## config.mk

```make
export PLATFORM = ihp-sg13g2
export DESIGN_NAME = seq_alu
export DESIGN_NICKNAME = d
export VERILOG_FILES = /design/src/rtl/seq_alu.sv
export SDC_FILE = /design/constraint.sdc
export NUM_CORES = 1
export LEC_CHECK = 0
export ABC_AREA = 1
export BUFFER_PORTS_ARGS = -buffer_cell sg13g2_buf_2
export CORE_MARGIN = 24
export CORE_UTILIZATION = 45
export DETAILED_ROUTE_END_ITERATION = 10
export GPL_ROUTABILITY_DRIVEN = 0
export PLACE_DENSITY = 0.62
export SETUP_SLACK_MARGIN = 0.02
export SLEW_MARGIN = 20
export SYNTH_ARGS = -nofsm -noshare
export SYNTH_HDL_FRONTEND = slang
export SYNTH_SLANG_ARGS = --single-unit
```

## constraint.sdc

```tcl
create_clock -name clk -period 1.94 [get_ports clk]
set_input_delay 0.194 -clock clk [delete_from_list [all_inputs] [get_ports clk]]
set_output_delay 0.194 -clock clk [all_outputs]
set_load 0.03 [all_outputs]
```

## src/rtl/seq_alu.sv

```systemverilog
// Sequential add / multiply / popcount-dot / multiply-add unit behind valid/ready handshakes.
// Optional out_ovf port (high result half non-zero) is enabled by defining SEQ_ALU_OVF_EN.
module seq_alu #(
  parameter int W = 4
) (
  input  logic             clk,
  input  logic             rst,
  input  logic             in_valid,
  output logic             in_ready,
  input  logic [W-1:0]     in_a,
  input  logic [W-1:0]     in_b,
  input  logic [1:0]       in_func,
  output logic             out_valid,
  input  logic             out_ready,
  output logic [2*W-1:0]   out_result
`ifdef SEQ_ALU_OVF_EN
  ,
  output logic             out_ovf
`endif
);

  localparam int H  = W / 2;
  localparam int CW = $clog2(W + 1);

  localparam logic [1:0] S_IDLE = 2'd0;
  localparam logic [1:0] S_BUSY = 2'd1;
  localparam logic [1:0] S_DONE = 2'd2;

  localparam logic [1:0] F_ADD    = 2'b00;
  localparam logic [1:0] F_MUL    = 2'b01;
  localparam logic [1:0] F_DOT    = 2'b10;
  localparam logic [1:0] F_MULADD = 2'b11;

  if (W < 2 || (W % 2) != 0) begin : g_bad_width
    $error("seq_alu: W must be even and >= 2");
  end

  logic [1:0]     state_q, state_d;
  logic [1:0]     func_q, func_d;
  logic [CW-1:0]  cnt_q, cnt_d;
  logic [2*W-1:0] mc0_q, mc0_d, mc1_q, mc1_d;
  logic [W-1:0]   mp0_q, mp0_d, mp1_q, mp1_d;
  logic [2*W-1:0] acc0_q, acc0_d, acc1_q, acc1_d;
  logic [2*W-1:0] result_q, result_d;
`ifdef SEQ_ALU_OVF_EN
  logic           ovf_q, ovf_d;
`endif

  // Iteration source: live inputs on the accept edge, latched lanes while BUSY.
  logic [2*W-1:0] s_mc0, s_mc1, s_acc0, s_acc1;
  logic [W-1:0]   s_mp0, s_mp1;
  logic [1:0]     s_func;
  logic [CW-1:0]  s_cnt;
  logic [2*W-1:0] n_mc0, n_mc1, n_acc0, n_acc1, prod_sum, pop;
  logic [W-1:0]   n_mp0, n_mp1, ab;
  logic [CW-1:0]  n_cnt, last_cnt;
  logic           accept, is_final;

  assign in_ready   = (state_q == S_IDLE) && !rst;
  assign accept     = in_valid && in_ready;
  assign out_valid  = (state_q == S_DONE);
  assign out_result = result_q;
`ifdef SEQ_ALU_OVF_EN
  assign out_ovf    = ovf_q;
`endif

  always_comb begin
    // NOTE: every variable gets a default first so no path leaves it unassigned and infers a latch.
    s_mc0  = mc0_q;
    s_mc1  = mc1_q;
    s_mp0  = mp0_q;
    s_mp1  = mp1_q;
    s_acc0 = acc0_q;
    s_acc1 = acc1_q;
    s_func = func_q;
    s_cnt  = cnt_q;
    if (state_q == S_IDLE) begin
      s_acc0 = '0;
      s_acc1 = '0;
      s_func = in_func;
      s_cnt  = '0;
      if (in_func == F_MULADD) begin
        s_mc0 = (2*W)'(in_a[W-1:H]);
        s_mp0 = W'(in_a[H-1:0]);
        s_mc1 = (2*W)'(in_b[W-1:H]);
        s_mp1 = W'(in_b[H-1:0]);
      end else begin
        s_mc0 = (2*W)'(in_a);
        s_mp0 = in_b;
        s_mc1 = '0;
        s_mp1 = '0;
      end
    end

    n_acc0   = s_acc0 + (s_mp0[0] ? s_mc0 : '0);
    n_acc1   = s_acc1 + (s_mp1[0] ? s_mc1 : '0);
    n_mc0    = s_mc0 << 1;
    n_mc1    = s_mc1 << 1;
    n_mp0    = s_mp0 >> 1;
    n_mp1    = s_mp1 >> 1;
    n_cnt    = s_cnt + CW'(1);
    last_cnt = (s_func == F_MUL) ? CW'(W) : CW'(H);
    is_final = (n_cnt == last_cnt);
    prod_sum = n_acc0 + n_acc1;

    ab  = in_a & in_b;
    pop = '0;
    for (int i = 0; i < W; i++) pop = pop + (2*W)'(ab[i]);

    state_d  = state_q;
    func_d   = func_q;
    cnt_d    = cnt_q;
    mc0_d    = mc0_q;
    mc1_d    = mc1_q;
    mp0_d    = mp0_q;
    mp1_d    = mp1_q;
    acc0_d   = acc0_q;
    acc1_d   = acc1_q;
    result_d = result_q;

    unique case (state_q)
      S_IDLE: begin
        if (accept) begin
          func_d = in_func;
          if (in_func == F_ADD) begin
            result_d = (2*W)'(in_a) + (2*W)'(in_b);
            state_d  = S_DONE;
          end else if (in_func == F_DOT) begin
            result_d = pop;
            state_d  = S_DONE;
          end else if (is_final) begin
            result_d = prod_sum;
            state_d  = S_DONE;
          end else begin
            {mc0_d, mc1_d, mp0_d, mp1_d} = {n_mc0, n_mc1, n_mp0, n_mp1};
            {acc0_d, acc1_d}             = {n_acc0, n_acc1};
            cnt_d   = n_cnt;
            state_d = S_BUSY;
          end
        end
      end
      S_BUSY: begin
        {mc0_d, mc1_d, mp0_d, mp1_d} = {n_mc0, n_mc1, n_mp0, n_mp1};
        {acc0_d, acc1_d}             = {n_acc0, n_acc1};
        cnt_d = n_cnt;
        if (is_final) begin
          result_d = prod_sum;
          cnt_d    = '0;
          state_d  = S_DONE;
        end
      end
      S_DONE: begin
        // Result reads as zero outside DONE, so it is cleared on handoff.
        if (out_ready) begin
          result_d = '0;
          state_d  = S_IDLE;
        end
      end
      default: state_d = S_IDLE;
    endcase
  end

`ifdef SEQ_ALU_OVF_EN
  assign ovf_d = |result_d[2*W-1:W];
`endif

  // NOTE: sequential state uses non-blocking assignments only, so every flop sees pre-edge values.
  always_ff @(posedge clk) begin
    if (rst) begin
      state_q  <= S_IDLE;
      func_q   <= F_ADD;
      cnt_q    <= '0;
      mc0_q    <= '0;
      mc1_q    <= '0;
      mp0_q    <= '0;
      mp1_q    <= '0;
      acc0_q   <= '0;
      acc1_q   <= '0;
      result_q <= '0;
`ifdef SEQ_ALU_OVF_EN
      ovf_q    <= 1'b0;
`endif
    end else begin
      state_q  <= state_d;
      func_q   <= func_d;
      cnt_q    <= cnt_d;
      mc0_q    <= mc0_d;
      mc1_q    <= mc1_d;
      mp0_q    <= mp0_d;
      mp1_q    <= mp1_d;
      acc0_q   <= acc0_d;
      acc1_q   <= acc1_d;
      result_q <= result_d;
`ifdef SEQ_ALU_OVF_EN
      ovf_q    <= ovf_d;
`endif
    end
  end

endmodule

```

# Yosys cells after proc, flatten, opt, wreduce, memory -nomap -nowiden
# Cells that the tools add are included.
dict set report word_totals {
  latchBits 0
  regBits 55
  ramBits 0
  in_bits 14
  rom_bits 0
  word_cells 106
  mem_count 0
}
dict set report op_classes {
  eq_ne 12
  n_mul 0
  n_reduce_logical 11
  div_mod_pow 0
  magnitude_cmp 0
  muxes 64
  bitwise 1
  n_shift 0
  addsub 8
}
# op count
set ops {}
lappend ops {{8-bit 2-to-1 mux} 27}
lappend ops {{8-bit one-hot mux with 2 select lines} 4}
lappend ops {{4-bit 2-to-1 mux} 12}
lappend ops {{8-bit adder} 3}
lappend ops {{8-bit one-hot mux with 3 select lines} 1}
lappend ops {{3-bit 2-to-1 mux} 7}
lappend ops {{2-bit 2-to-1 mux} 9}
lappend ops {{4-bit one-hot mux with 2 select lines} 2}
lappend ops {{2-bit != test (second input constant)} 5}
lappend ops {{2-bit == test (second input constant)} 3}
lappend ops {{2-bit one-hot mux with 3 select lines} 1}
lappend ops {{3-bit one-hot mux with 2 select lines} 1}
lappend ops {{3-bit AND reduction} 2}
lappend ops {{4-bit by 4-bit adder with 5-bit output} 1}
lappend ops {{5-bit AND reduction} 1}
lappend ops {{3-bit by 1-bit adder with 4-bit output} 1}
lappend ops {{4-bit bitwise AND} 1}
lappend ops {{2-bit by 1-bit == test with 1-bit output (second input constant)} 2}
lappend ops {{2-bit logical NOT} 2}
lappend ops {{2-bit by 1-bit adder with 3-bit output} 1}
lappend ops {{3-bit by 1-bit adder with 3-bit output (second input constant)} 1}
lappend ops {{3-bit == test} 1}
lappend ops {{3-bit nonzero test} 1}
lappend ops {{1-bit by 1-bit adder with 2-bit output} 1}
lappend ops {{5 further kinds} 6}

# Logic depth before layout (Yosys ltp)
# Gate-level depths: netlist of the first run.
dict set report logic_depth {
  depth_word 11
  mapped_depth 25
  depth_no_buf 23
}

# Worst setup path before layout of the first run
# OpenSTA, ideal clock, no wires.
dict set report synth_path {
  kind {input -> register}
  start {in in_func[0]}
  end {reg result_q[7] (netlist: out_result[7])}
  path_stages 23
  setup_ns 0.126
  required_time_ns 1.814
  slack_ns 0.081
  arrival_ns 1.733
  cell_sequence {buf_8 > nand2_2 > inv_2 > nand3_1 > nand2_2 > nand2_2 > nor2_2 > a21oi_1 > o21ai_1 > xor2_1 > inv_1 > nand2_1 > nand2_1 > nand2_2 > nand2_2 > nand2_2 > nand2_2 > nand2_2 > nand2_2 > nand2_1 > nand3_1 > nand2_2 > a21oi_2}
}
dict set report synth_between {
  elab_chain_cells 11
  elab_cells_between_ends 25
}
# element line_no
set synth_lines {}
lappend synth_lines {{start, declared} 12} ;# input logic [1:0] in_func,
lappend synth_lines {{2-bit == test} 82} ;# if (in_func == F_MULADD) begin
lappend synth_lines {{4-bit 2-to-1 mux or 2-bit 2-to-1 mux (tied branches)} 82}
lappend synth_lines {{8-bit 2-to-1 mux or 4-bit 2-to-1 mux (tied branches)} 77} ;# if (state_q == S_IDLE) begin
lappend synth_lines {{8-bit 2-to-1 mux, on equally long branches} {95, 96}}
lappend synth_lines {{8-bit adder, on equally long branches} {95, 96}}
lappend synth_lines {{8-bit adder} 104} ;# prod_sum = n_acc0 + n_acc1;
lappend synth_lines {{8-bit 2-to-1 mux} {131, 146}}
lappend synth_lines {{8-bit 2-to-1 mux} 128} ;# end else if (in_func == F_DOT) begin
lappend synth_lines {{8-bit 2-to-1 mux} 125} ;# if (in_func == F_ADD) begin
lappend synth_lines {{8-bit 2-to-1 mux} 123} ;# if (accept) begin
lappend synth_lines {{8-bit one-hot mux with 3 select lines (*)} 121} ;# unique case (state_q)
lappend synth_lines {{end signal, assigned} 193} ;# result_q <= result_d;
lappend synth_lines {{end, declared} 44} ;# logic [2*W-1:0] result_q, result_d;
# Every way passes the cells marked *; elsewhere a longest branch is shown, timed or not. The select of a mux whose other input is x is not followed.
# A chain may end at the register's enable or synchronous reset.

# Final worst setup path of the first run
dict set report layout_path {
  start {reg state_q[0]}
  end {reg result_q[6] (netlist: out_result[6])}
}
dict set report layout_between {
  elab_chain_cells 10
  elab_cells_between_ends 31
}
# element line_no
set layout_lines {}
lappend layout_lines {{start, declared} 38} ;# logic [1:0] state_q, state_d;
lappend layout_lines {{start signal, assigned} 184} ;# state_q <= state_d;
lappend layout_lines {{2-bit logical NOT} {59, 77, 121}}
lappend layout_lines {{8-bit 2-to-1 mux, or another cell as far along} 77}
lappend layout_lines {{8-bit 2-to-1 mux, or another cell as far along} 95} ;# n_acc0 = s_acc0 + (s_mp0[0] ? s_mc0 : '0);
lappend layout_lines {{8-bit adder, or another cell as far along} 95}
lappend layout_lines {{8-bit adder or 3-bit == test (tied branches)} {104, 103}}
lappend layout_lines {{8-bit 2-to-1 mux} {131, 146}}
lappend layout_lines {{8-bit 2-to-1 mux} 128}
lappend layout_lines {{8-bit 2-to-1 mux} 125}
lappend layout_lines {{8-bit 2-to-1 mux} 123}
lappend layout_lines {{8-bit one-hot mux with 3 select lines} 121}
# Several ways; a longest one is shown, not always the timed one. The select of a mux whose other input is x is not followed.

==> summary.txt, run 1 <==
post-place setup slack = -0.198 ns
TritonCTS buffer count = 9
DPL Wire Length = 10800 um
Power Density = 291 mW/mm^2
Final period util = 1.08
CP required = 2.06 ns
fin crit period = 2.10 ns
Yosys cell types = 30
post-route ant nets = 0
input/output buffers = 23
Row Count = 30
vias in the first global route = 3953
leading cell types in the layout, fill and taps excluded = 139 x buf_1, 76 x inv_1, 66 x nand2_1
Die H = 167 um
worst reg2reg path endpoint = out_result[6]
GRT Total Usage = 0.0722
initial core utilization = 0.472
vias per cell = 5.41
Synth warnings = 1
Clock Latency Late Sink = 0.23 ns
WL final = 14900 um
# nets final = 756
Post-Syn Instances = 514
Synth top area share = 0.378
failing checks = setup timing
Bufs on Longest Clock Path = 2
total congestion overflow = 0
largest net degree at the start of global routing = 9
actual slew at the worst max-slew pin = 0.250 ns
TritonRoute pass-1 iters = 5
Worst EP arrival = 2.22 ns
chip width = 167 um
Max-Cap Viols = 0
share of layout cells above drive strength 1 = 0.193
Reg2Reg Setup Slack = -0.16 ns
first-pass GRT wire length = 23700 um
outcome = complete, but fails checks
most common cell after layout, fill and taps aside = buf_1
Hold Path Stages = 3
Worst setup SP type = register
Hold Startpoint = in_valid
Residual DRC = 0
leading area contributor after synthesis = dfrbpq_1
die area = 0.0278 mm^2
total negative slack = -0.963 ns
Layout area overhead = 34.2%
Register-to-Register Path Depth = 21
final setup fails = 8
CTS H-tree depth = 3
post-synthesis register bit count = 49
Tapcells = 0
Mean Syn Cell Area = 12.4 um^2
f_max = 476 MHz
critical path type = reg2reg
Hold EP = func_q[1]
count of final hold-check violations = 0
Slew headroom = 0.900
hold slack = 0.155 ns
Ports = 24
max-fanout violation count = 0
Root Buffer = buf_4
Post-Syn Area = 0.00635 mm^2
CTS tree = built
RSZ-0062 raised after global routing = yes
power consumption = 2.48 mW
CP endpoint kind = register
Clock Pin Slew Worst Setup and Hold Paths = 0.05 ns
diode count = 0
PnR worst setup slack = -0.161 ns
P_leak = 338 nW
Iteration-0 DRC Markers = 248
Routed WL per cell = 19.9 um
cts hold-fix bufs = 0
vias = 4040
largest fanout on the critical path = 6
clock sink total = 49
DR WL Metal3 = 6060 um
Max Slew Vio Count = 0
register area share after synthesis = 0.378
fill count = 766
Worst Skew = 0.00618 ns
maximum vdd drop = 3.36 mV
antenna violations before repair = 0
Min-Delay Path Class = in2reg
core region area = 0.0134 mm^2
Metal4 routed WL = 1020 um
r2r startpoint = state_q[0]
top area cells in the synthesized netlist = dfrbpq_1 38%, nand2_1 10%, a21oi_1 8.3%
Metal2 wire length = 7780 um
## layout make-up
| type | instances | area [um^2] | share of cell area |
|---|---|---|---|
| Multi-Input combinational cell | 371 | 3590 | 0.421 |
| Sequential cell | 49 | 2400 | 0.282 |
| Timing Repair Buffer | 190 | 1610 | 0.188 |
| Inverter | 72 | 401 | 0.0471 |
| Tie cell | 49 | 356 | 0.0417 |
| Clock buffer | 9 | 131 | 0.0153 |
| Clock inverter | 7 | 38.1 | 0.00447 |
## cell families after synthesis
| kind of cell | count (synthesis) | share of synthesized area |
|---|---|---|
| AOI/OAI and AO/OA | 131 | 0.197 |
| xor gates and xnor gates | 20 | 0.0457 |
| and+or+nand+nor | 220 | 0.287 |
| other | 1 | 0.00114 |
| DFF | 49 | 0.378 |
| buffers and inverters | 93 | 0.0920 |
## worst max-delay path, cell delays in order, from the launching register on
cell and delay, ns:
dfrbpq_2 0.20, nor2_2 0.10, buf_1 0.12, nand3_1 0.10, nand2_2 0.05, nor2_2 0.05
buf_8 0.09, nand2_1 0.04, xor2_1 0.17, nor2b_2 0.15, nor2b_2 0.05, xor2_1 0.12
buf_1 0.10, nand2_2 0.04, nand2_2 0.05, nand2_2 0.04, nand2_2 0.07, nand2_2 0.04
nand2_2 0.07, xor2_1 0.12, o21ai_1 0.12, a21oi_1 0.08
## how the worst max path moves through the flow
stage | start | end | slack (ns) | cells after the start
after floorplan | in_func[0] | out_result[7] | 0.08 | 23
after global placement | state_q[0] | out_result[7] | -0.14 | 23
after detailed placement | state_q[0] | out_result[6] | -0.20 | 21
after CTS | state_q[0] | out_result[6] | -0.07 | 20
after global routing | state_q[0] | out_result[6] | -0.33 | 20
final | state_q[0] | out_result[6] | -0.16 | 21
## routing by layer
layer,share of wire,vias up,global-route usage
Metal1,-,2116,-
Metal4,0.069,2,0.00541
Metal5,0.00020,-,0
Metal2,0.52,1770,0.187
Metal3,0.41,152,0.106
## timing repair
item	CTS	global route
pin swaps	25	29
resized for setup	47	36
setup endpoints to repair	8	42
cloned	0	0
setup buffers	54	23
## state kept, by name, indices dropped and copies added (netlist names)
name	cells
cnt_q	3
mc1_q	7
mp0_q	3
mp1_q	1
acc0_q	8
out_result	8
state_q	2
func_q	2
acc1_q	8
mc0_q	7
## synth_stat cells
cell type / number
and2_1: 3
a22oi_1: 12
nand2b_1: 3
buf_8: 1
nand3_1: 30
a21oi_1: 58
nand4_1: 1
nand2b_2: 1
a221oi_1: 5
dfrbpq_1: 49
nor2_2: 3
xnor2_1: 10
buf_4: 2
and4_1: 1
a21oi_2: 1
inv_1: 71
buf_1: 14
a21o_1: 2
nand3b_1: 2
nand2_1: 91
and3_1: 2
inv_2: 1
nor3_1: 9
buf_2: 4
tiehi: 1
xor2_1: 10
nor2_1: 44
nor2b_1: 10
o21ai_1: 53
nand2_2: 20
## power by group
group          switching, mW  internal (mW)  total [mW]
sequential            0.0335           1.47        1.51
clock                  0.233          0.182       0.415
combinational          0.330          0.223       0.553
total                  0.596           1.88        2.48
## stage by stage
step           instance area, um^2   util  cells
3_3_place_gp                  7560  0.563    668
2_1_floorplan                 6700      -    562
5_1_grt                       8520  0.634    747
3_5_place_dp                  7560  0.563    668
4_1_cts                       8290  0.617    735
6_report                      8520  0.634    747
Note: power is estimated with default switching activity, not from simulation.
==> run 2: changes to the inputs <==
--- a/config.mk
+++ b/config.mk
@@ -11,7 +11,7 @@
 export CORE_UTILIZATION = 45
 export DETAILED_ROUTE_END_ITERATION = 10
 export GPL_ROUTABILITY_DRIVEN = 0
-export PLACE_DENSITY = 0.62
+export PLACE_DENSITY = 0.6
 export SETUP_SLACK_MARGIN = 0.02
 export SLEW_MARGIN = 20
 export SYNTH_ARGS = -nofsm -noshare
==> constraint.sdc (replaced) <==
create_clock -name clk -period 2.29 [get_ports clk]
set_input_delay 0.229 -clock clk [delete_from_list [all_inputs] [get_ports clk]]
set_output_delay 0.229 -clock clk [all_outputs]
set_load 0.03 [all_outputs]
==> run 2 against run 1 <==
  * The run now ends clean
  * Via count down 11%
  * Count of clock-buffer cells in the layout unchanged
  * Sequential power down 15%
  * Register-to-register slack better by 0.35 ns
  * Final cell count down 14%
  * Critical path depth down 2
  * Global-route usage down 1.0 points
  * Maximum frequency down 0.21%
  * Combinational power down 32%
  * Setup slack better by 0.35 ns
  * Non-clock buffer count down 106
  * Clock skew down 0.0014 ns
==> summary.txt, run 2 (synthesis results as in run 1) <==
Register-to-Register Path Depth = 19 (-9.5%)
Crit path largest cell delay = 0.21 ns (about the same)
initial core utilization = 0.472 (unchanged)
final setup fails = 0 (-8)
Root Buffer = buf_4
largest fanout on the critical path = 7 (+1)
GRT Total Usage = 0.0618 (-0.0104)
hold slack = 0.171 ns (+0.0163 ns)
Row Count = 30 (unchanged)
most common cell after layout, fill and taps aside = nand2_1
maximum vdd drop = 4.68 mV (+39%)
DPL Wire Length = 10200 um (-6.2%)
fill count = 807 (+5.4%)
Clock Pin Slew Worst Setup and Hold Paths = 0.05 ns (about the same)
Worst setup SP type = register
fin crit period = 2.11 ns (+0.00453 ns)
Tapcells = 0 (unchanged)
CP endpoint = out_result[6]
DR WL Metal3 = 5950 um (-1.9%)
WL final = 12800 um (-14%)
outcome = finished, final reports clean
CP startpoint = state_q[1]
Residual DRC = 0 (unchanged)
Reg2Reg Setup Slack = 0.18 ns (+0.35 ns)
die area = 0.0278 mm^2 (unchanged)
clock sink total = 49 (unchanged)
CTS H-tree depth = 3 (unchanged)
CTS tree = built
power consumption = 2.02 mW (-18%)
total congestion overflow = 0 (unchanged)
antenna violations before repair = 0 (unchanged)
total negative slack = 0 ns (+0.963 ns)
final core occ = 0.554 (-0.0800)
input/output buffers = 23 (unchanged)
leading cell types in the layout, fill and taps excluded = 85 x nand2_1, 78 x inv_1, 55 x a21oi_1
Slew headroom = 0.879 (-0.0211)
Metal2 wire length = 6370 um (-18%)
P_leak = 396 nW (+17%)
Routed WL per cell = 19.9 um (about the same)
Seq. cell area = 0.00240 mm^2 (unchanged)
vias = 3576 (-11%)
Worst Skew = 0.00474 ns (-0.00144 ns)
Clock Latency Late Sink = 0.24 ns (about the same)
Max-Cap Viols = 0 (unchanged)
chip width = 167 um (unchanged)
share of layout cells above drive strength 1 = 0.126 (-0.0664)
TritonCTS buffer count = 9 (unchanged)
Hold Startpoint = rst
CP required = 2.40 ns (+0.34 ns)
Power Density = 271 mW/mm^2 (-6.7%)
TritonRoute pass-1 iters = 4 (-1)
largest net degree at the start of global routing = 9 (unchanged)
Metal4 routed WL = 441 um (-57%)
f_max = 475 MHz (-0.21%)
count of final hold-check violations = 0 (unchanged)
vias per cell = 5.58 (+3.2%)
Layout area overhead = 17.2%
diode count = 0 (unchanged)
critical path type = reg2reg
Final period util = 0.920 (-0.164)
# nets final = 650 (-14%)
worst reg2reg path endpoint = out_result[6]
Min-Delay Path Class = in2reg
Ports = 24 (unchanged)
Iteration-0 DRC Markers = 246 (-0.81%)
Bufs on Longest Clock Path = 2 (unchanged)
Die H = 167 um (unchanged)
CP Cell Sequence = nor2_2, nand2_2, buf_1, o21ai_1, nand2_1, xor2_1, nor2b_1, nor2b_1, xor2_1, nand2_1, nand2_2, nand2_2, nand2_2, nand2_2, nand2_2, buf_1, xor2_1, o21ai_1, a21oi_1
Multi-input gate area = 0.00341 mm^2 (-4.9%)
cts hold-fix bufs = 0 (unchanged)
post-route ant nets = 0 (unchanged)
Max Slew Vio Count = 0 (unchanged)
max-fanout violation count = 0 (unchanged)
core region area = 0.0134 mm^2 (unchanged)
vias in the first global route = 3548 (-10%)
CP endpoint kind = register
actual slew at the worst max-slew pin = 0.303 ns (+0.0528 ns)
r2r startpoint = state_q[1]
Worst EP arrival = 2.22 ns (about the same)
Crit path top cell by count = nand2_2
Slowest-stage cell, CP = dfrbpq_2
first-pass GRT wire length = 20600 um (-13%)
[run 2: cell count changes in the layout (fill, tap and decap cells not counted), sizes merged]
cell  previous run  this run
buf            199        93
[run 2: layer usage]
layer,up-vias,global-route usage,part of all wire
Metal5,-,0,0
Metal2,1600,0.147,0.50
Metal4,0,0.000636,0.035
Metal3,69,0.104,0.47
Metal1,1907,-,-
[run 2: power by group]
part           switching, mW  internal, mW
sequential            0.0294          1.25
clock                  0.208         0.154
combinational          0.242         0.136
total                  0.479          1.54
[run 2: repair_timing]
item / 4_1_cts / 5_1_grt
resized for setup: 0 / 19
setup buffers: 0 / 20
setup endpoints to repair: 0 / 4
[run 2: final cells by class]
class,count,share of cell area
timing repair buffer,84,0.0955
tie,49,0.0478
multi-input combinational,371,0.458
clock buffer,9,0.0175
clock inverter,7,0.00512
sequential,49,0.323
inverter,72,0.0529
[run 2: worst min-delay path by stage]
| stage | endpoint | slack (ns) | depth (start not counted) |
|---|---|---|---|
| 6_report | out_result[7] | 0.17 | 2 |
| 5_1_grt | out_result[7] | 0.16 | 2 |
| 4_1_cts | out_result[7] | 0.16 | 2 |
| 3_5_place_dp | mc0_q[3] | 0.29 | 2 |
| 3_3_place_gp | mc1_q[1] | 0.28 | 2 |
| 2_1_floorplan | mc0_q[3] | 0.27 | 2 |
[run 2: worst max-delay path: cells and delay by family, from the launching register on]
kind	cells	cell delay, ns
buffers and inverters	2	0.18
DFF	1	0.21
xor gates and xnor gates	3	0.40
AOI/OAI and AO/OA	3	0.29
and+or+nand+nor	11	0.92
[run 2: per-stage QoR]
step                      cell area, um^2  instances  setup slack [ns]
after floorplan                      6700        562             0.396
after global placement               7060        605             0.116
after detailed placement             7060        605            0.0560
after CTS                            7220        621            0.0963
after global routing                 7450        641          -0.00292
final                                7450        641             0.184
==> run 3: changes to the inputs <==
--- a/config.mk
+++ b/config.mk
@@ -5,13 +5,13 @@
 export SDC_FILE = /design/constraint.sdc
 export NUM_CORES = 1
 export LEC_CHECK = 0
-export ABC_AREA = 1
 export BUFFER_PORTS_ARGS = -buffer_cell sg13g2_buf_2
 export CORE_MARGIN = 24
 export CORE_UTILIZATION = 45
 export DETAILED_ROUTE_END_ITERATION = 10
 export GPL_ROUTABILITY_DRIVEN = 0
-export PLACE_DENSITY = 0.6
+export PLACE_DENSITY = 0.59
+export REMOVE_ABC_BUFFERS = 1
 export SETUP_SLACK_MARGIN = 0.02
 export SLEW_MARGIN = 20
 export SYNTH_ARGS = -nofsm -noshare
==> run 3 against run 2 <==
  * Sequential power decreased by 5%
  * Register-to-register slack about the same
  * Area after synthesis increased by 16%
  * Largest power group unchanged
  * Power decreased by 7.7%
  * Highest routed layer is now Metal5
  * Wire length increased by 20%
  * Via count increased by 14%
  * Critical path type unchanged
  * First-iteration DRC count increased by 33%
  * Critical path depth decreased by 7
  * Count of clock-buffer cells in the layout unchanged
  * Clock power about the same
  * Combinational power decreased by 24%
  * Setup slack improved by 0.013 ns
==> summary.txt, run 3 <==
fill count = 995 (+23%)
Max-Cap Viols = 0 (unchanged)
Ports = 24 (unchanged)
Die H = 176 um (+5.4%)
Routed WL per cell = 23.5 um (+18%)
clock sink total = 49 (unchanged)
hold slack = 0.184 ns (+0.0127 ns)
core region area = 0.0159 mm^2 (+18%)
Worst Skew = 0.0108 ns (+0.00603 ns)
leading area contributor after synthesis = dfrbpq_1
outcome = finished, final reports clean
Root Buffer = buf_4
count leader, synth = nor2_1
# nets final = 661 (+1.7%)
diode count = 0 (unchanged)
die area = 0.0309 mm^2 (+11%)
CP endpoint kind = register
CTS tree = built
Non-Filler Instances = 652 (+1.7%)
share of layout cells above drive strength 1 = 0.0629 (-0.0635)
Max Slew Vio Count = 0 (unchanged)
GRT Total Usage = 0.0701 (+0.00832)
register area share after synthesis = 0.327 (-0.0511)
final setup fails = 0 (unchanged)
actual slew at the worst max-slew pin = 0.463 ns (+0.160 ns)
CP required = 2.41 ns (about the same)
Yosys cell types = 34 (+13%)
Min-Delay Path Class = in2reg
Tapcells = 0 (unchanged)
leading cell types in the layout, fill and taps excluded = 70 x nor2_1, 69 x nand2_1, 49 x dfrbpq_1, 49 x tiehi, 47 x buf_1
total congestion overflow = 0 (unchanged)
Clock Latency Late Sink = 0.24 ns (about the same)
leading register cell type out of synthesis = dfrbpq_1
cts hold-fix bufs = 0 (unchanged)
Final period util = 0.914 (-0.00549)
vias = 4085 (+14%)
DPL Wire Length = 12300 um (+21%)
Bufs on Longest Clock Path = 2 (unchanged)
maximum vdd drop = 2.20 mV (-53%)
Synth top area share = 0.327 (-0.0511)
Slew headroom = 0.815 (-0.0638)
input/output buffers = 23 (unchanged)
P_leak = 514 nW (+30%)
f_max = 478 MHz (+0.60%)
fin crit period = 2.09 ns (-0.0126 ns)
count of final hold-check violations = 0 (unchanged)
Row Count = 33 (+10%)
RSZ-0062 raised after global routing = no
first-pass GRT wire length = 25400 um (+23%)
TritonCTS buffer count = 9 (unchanged)
largest fanout on the critical path = 7 (unchanged)
Layout area overhead = 8.67%
most common cell after layout, fill and taps aside = nor2_1
total negative slack = 0 ns (unchanged)
final instance area = 0.00798 mm^2 (+7.2%)
Post-Syn Instances = 566 (+10%)
vias in the first global route = 4141 (+17%)
initial core utilization = 0.461 (-0.0112)
top area cells in the synthesized netlist = dfrbpq_1 33%, nor2_1 6.9%, nand2_1 6.8%
WL final = 15300 um (+20%)
Post-synth top cells = 70 x nor2_1, 69 x nand2_1, 49 x dfrbpq_1
chip width = 176 um (+5.4%)
post-route ant nets = 0 (unchanged)
CTS H-tree depth = 3 (unchanged)
Iteration-0 DRC Markers = 326 (+33%)
critical path type = reg2reg
largest net degree at the start of global routing = 9 (unchanged)
post-synthesis register bit count = 49 (unchanged)
Cell Area, Placed = 0.00778 mm^2 (+10%)
Synth warnings = 1 (unchanged)
Residual DRC = 0 (unchanged)
Post-Syn Area = 0.00735 mm^2 (+16%)
Power Density = 233 mW/mm^2 (-14%)
max-fanout violation count = 0 (unchanged)
TritonRoute pass-1 iters = 4 (unchanged)
Worst setup SP type = register
power consumption = 1.86 mW (-7.7%)
antenna violations before repair = 0 (unchanged)
Clock Pin Slew Worst Setup and Hold Paths = 0.06 ns (about the same)
vias per cell = 6.27 (+12%)
Worst EP arrival = 2.21 ns (about the same)
Mean Syn Cell Area = 13.0 um^2 (+5.0%)
placed insts = 632 (+4.5%)
## run 3: critical path, stage by stage (launching register included)
cell and delay (ns):
dfrbpq_1 0.25, nor2_2 0.15, buf_1 0.11, nand4_1 0.20, o21ai_1 0.09, nand4_1 0.12
mux2_2 0.20, a221oi_1 0.24, or3_1 0.15, a22oi_1 0.13, o21ai_1 0.14, a21o_1 0.13
nand3_1 0.06
## run 3: per-stage QoR
stage | util | setup slack [ns]
detailed placement | 0.489 | 0.168
floorplan | - | 0.132
CTS | 0.499 | 0.184
global route | 0.501 | 0.0129
finish | 0.501 | 0.197
global placement | 0.489 | 0.231
## run 3: repair_timing
action / 4_1_cts / 5_1_grt
setup buffers: 0 / 4
endpoints found under the hold margin: 0 / 0
endpoints found under the setup margin: 0 / 2
resized for setup: 0 / 0
## run 3: worst paths after layout
kind | from | endpoint | slack [ns] | cells after the start
worst max-delay path | state_q[1] | out_result[7] | 0.20 | 12
worst min register to register | out_result[6] | out_result[6] | 0.29 | 2
worst min-delay path | rst | acc1_q[0] | 0.18 | 2
worst max register to register | state_q[1] | out_result[7] | 0.20 | 12
## run 3: final cells by class
type	instances	area [um^2]	share of cell area
Multi-Input combinational cell	444	4350	0.545
Sequential cell	49	2400	0.301
Timing Repair Buffer	74	601	0.0752
Tie cell	49	356	0.0445
Clock buffer	9	131	0.0164
Inverter	20	109	0.0136
Clock inverter	7	38.1	0.00477
## run 3: kinds of logic (layout without fill, tap and decap cells)
family	after synthesis	count (layout)	synth area share
AO/OA/AOI/OAI	132	132	0.182
XOR/XNOR	36	36	0.0711
buffers and inverters	72	110	0.0803
flip-flops	49	49	0.327
multiplexers	12	12	0.0299
other	1	49	0.000988
AND/OR/NAND/NOR	264	264	0.309
## run 3: report_power, final
part           internal (mW)  switching (mW)
Combinational         0.0982           0.189
Sequential              1.19          0.0197
Clock                  0.154           0.211
## run 3: per-layer routing
metal,global-route usage,vias up,wire length [um]
Metal5,0,-,8
Metal4,0,4,726
Metal3,0.115,118,7010
Metal2,0.172,1859,7570
Metal1,-,2104,-
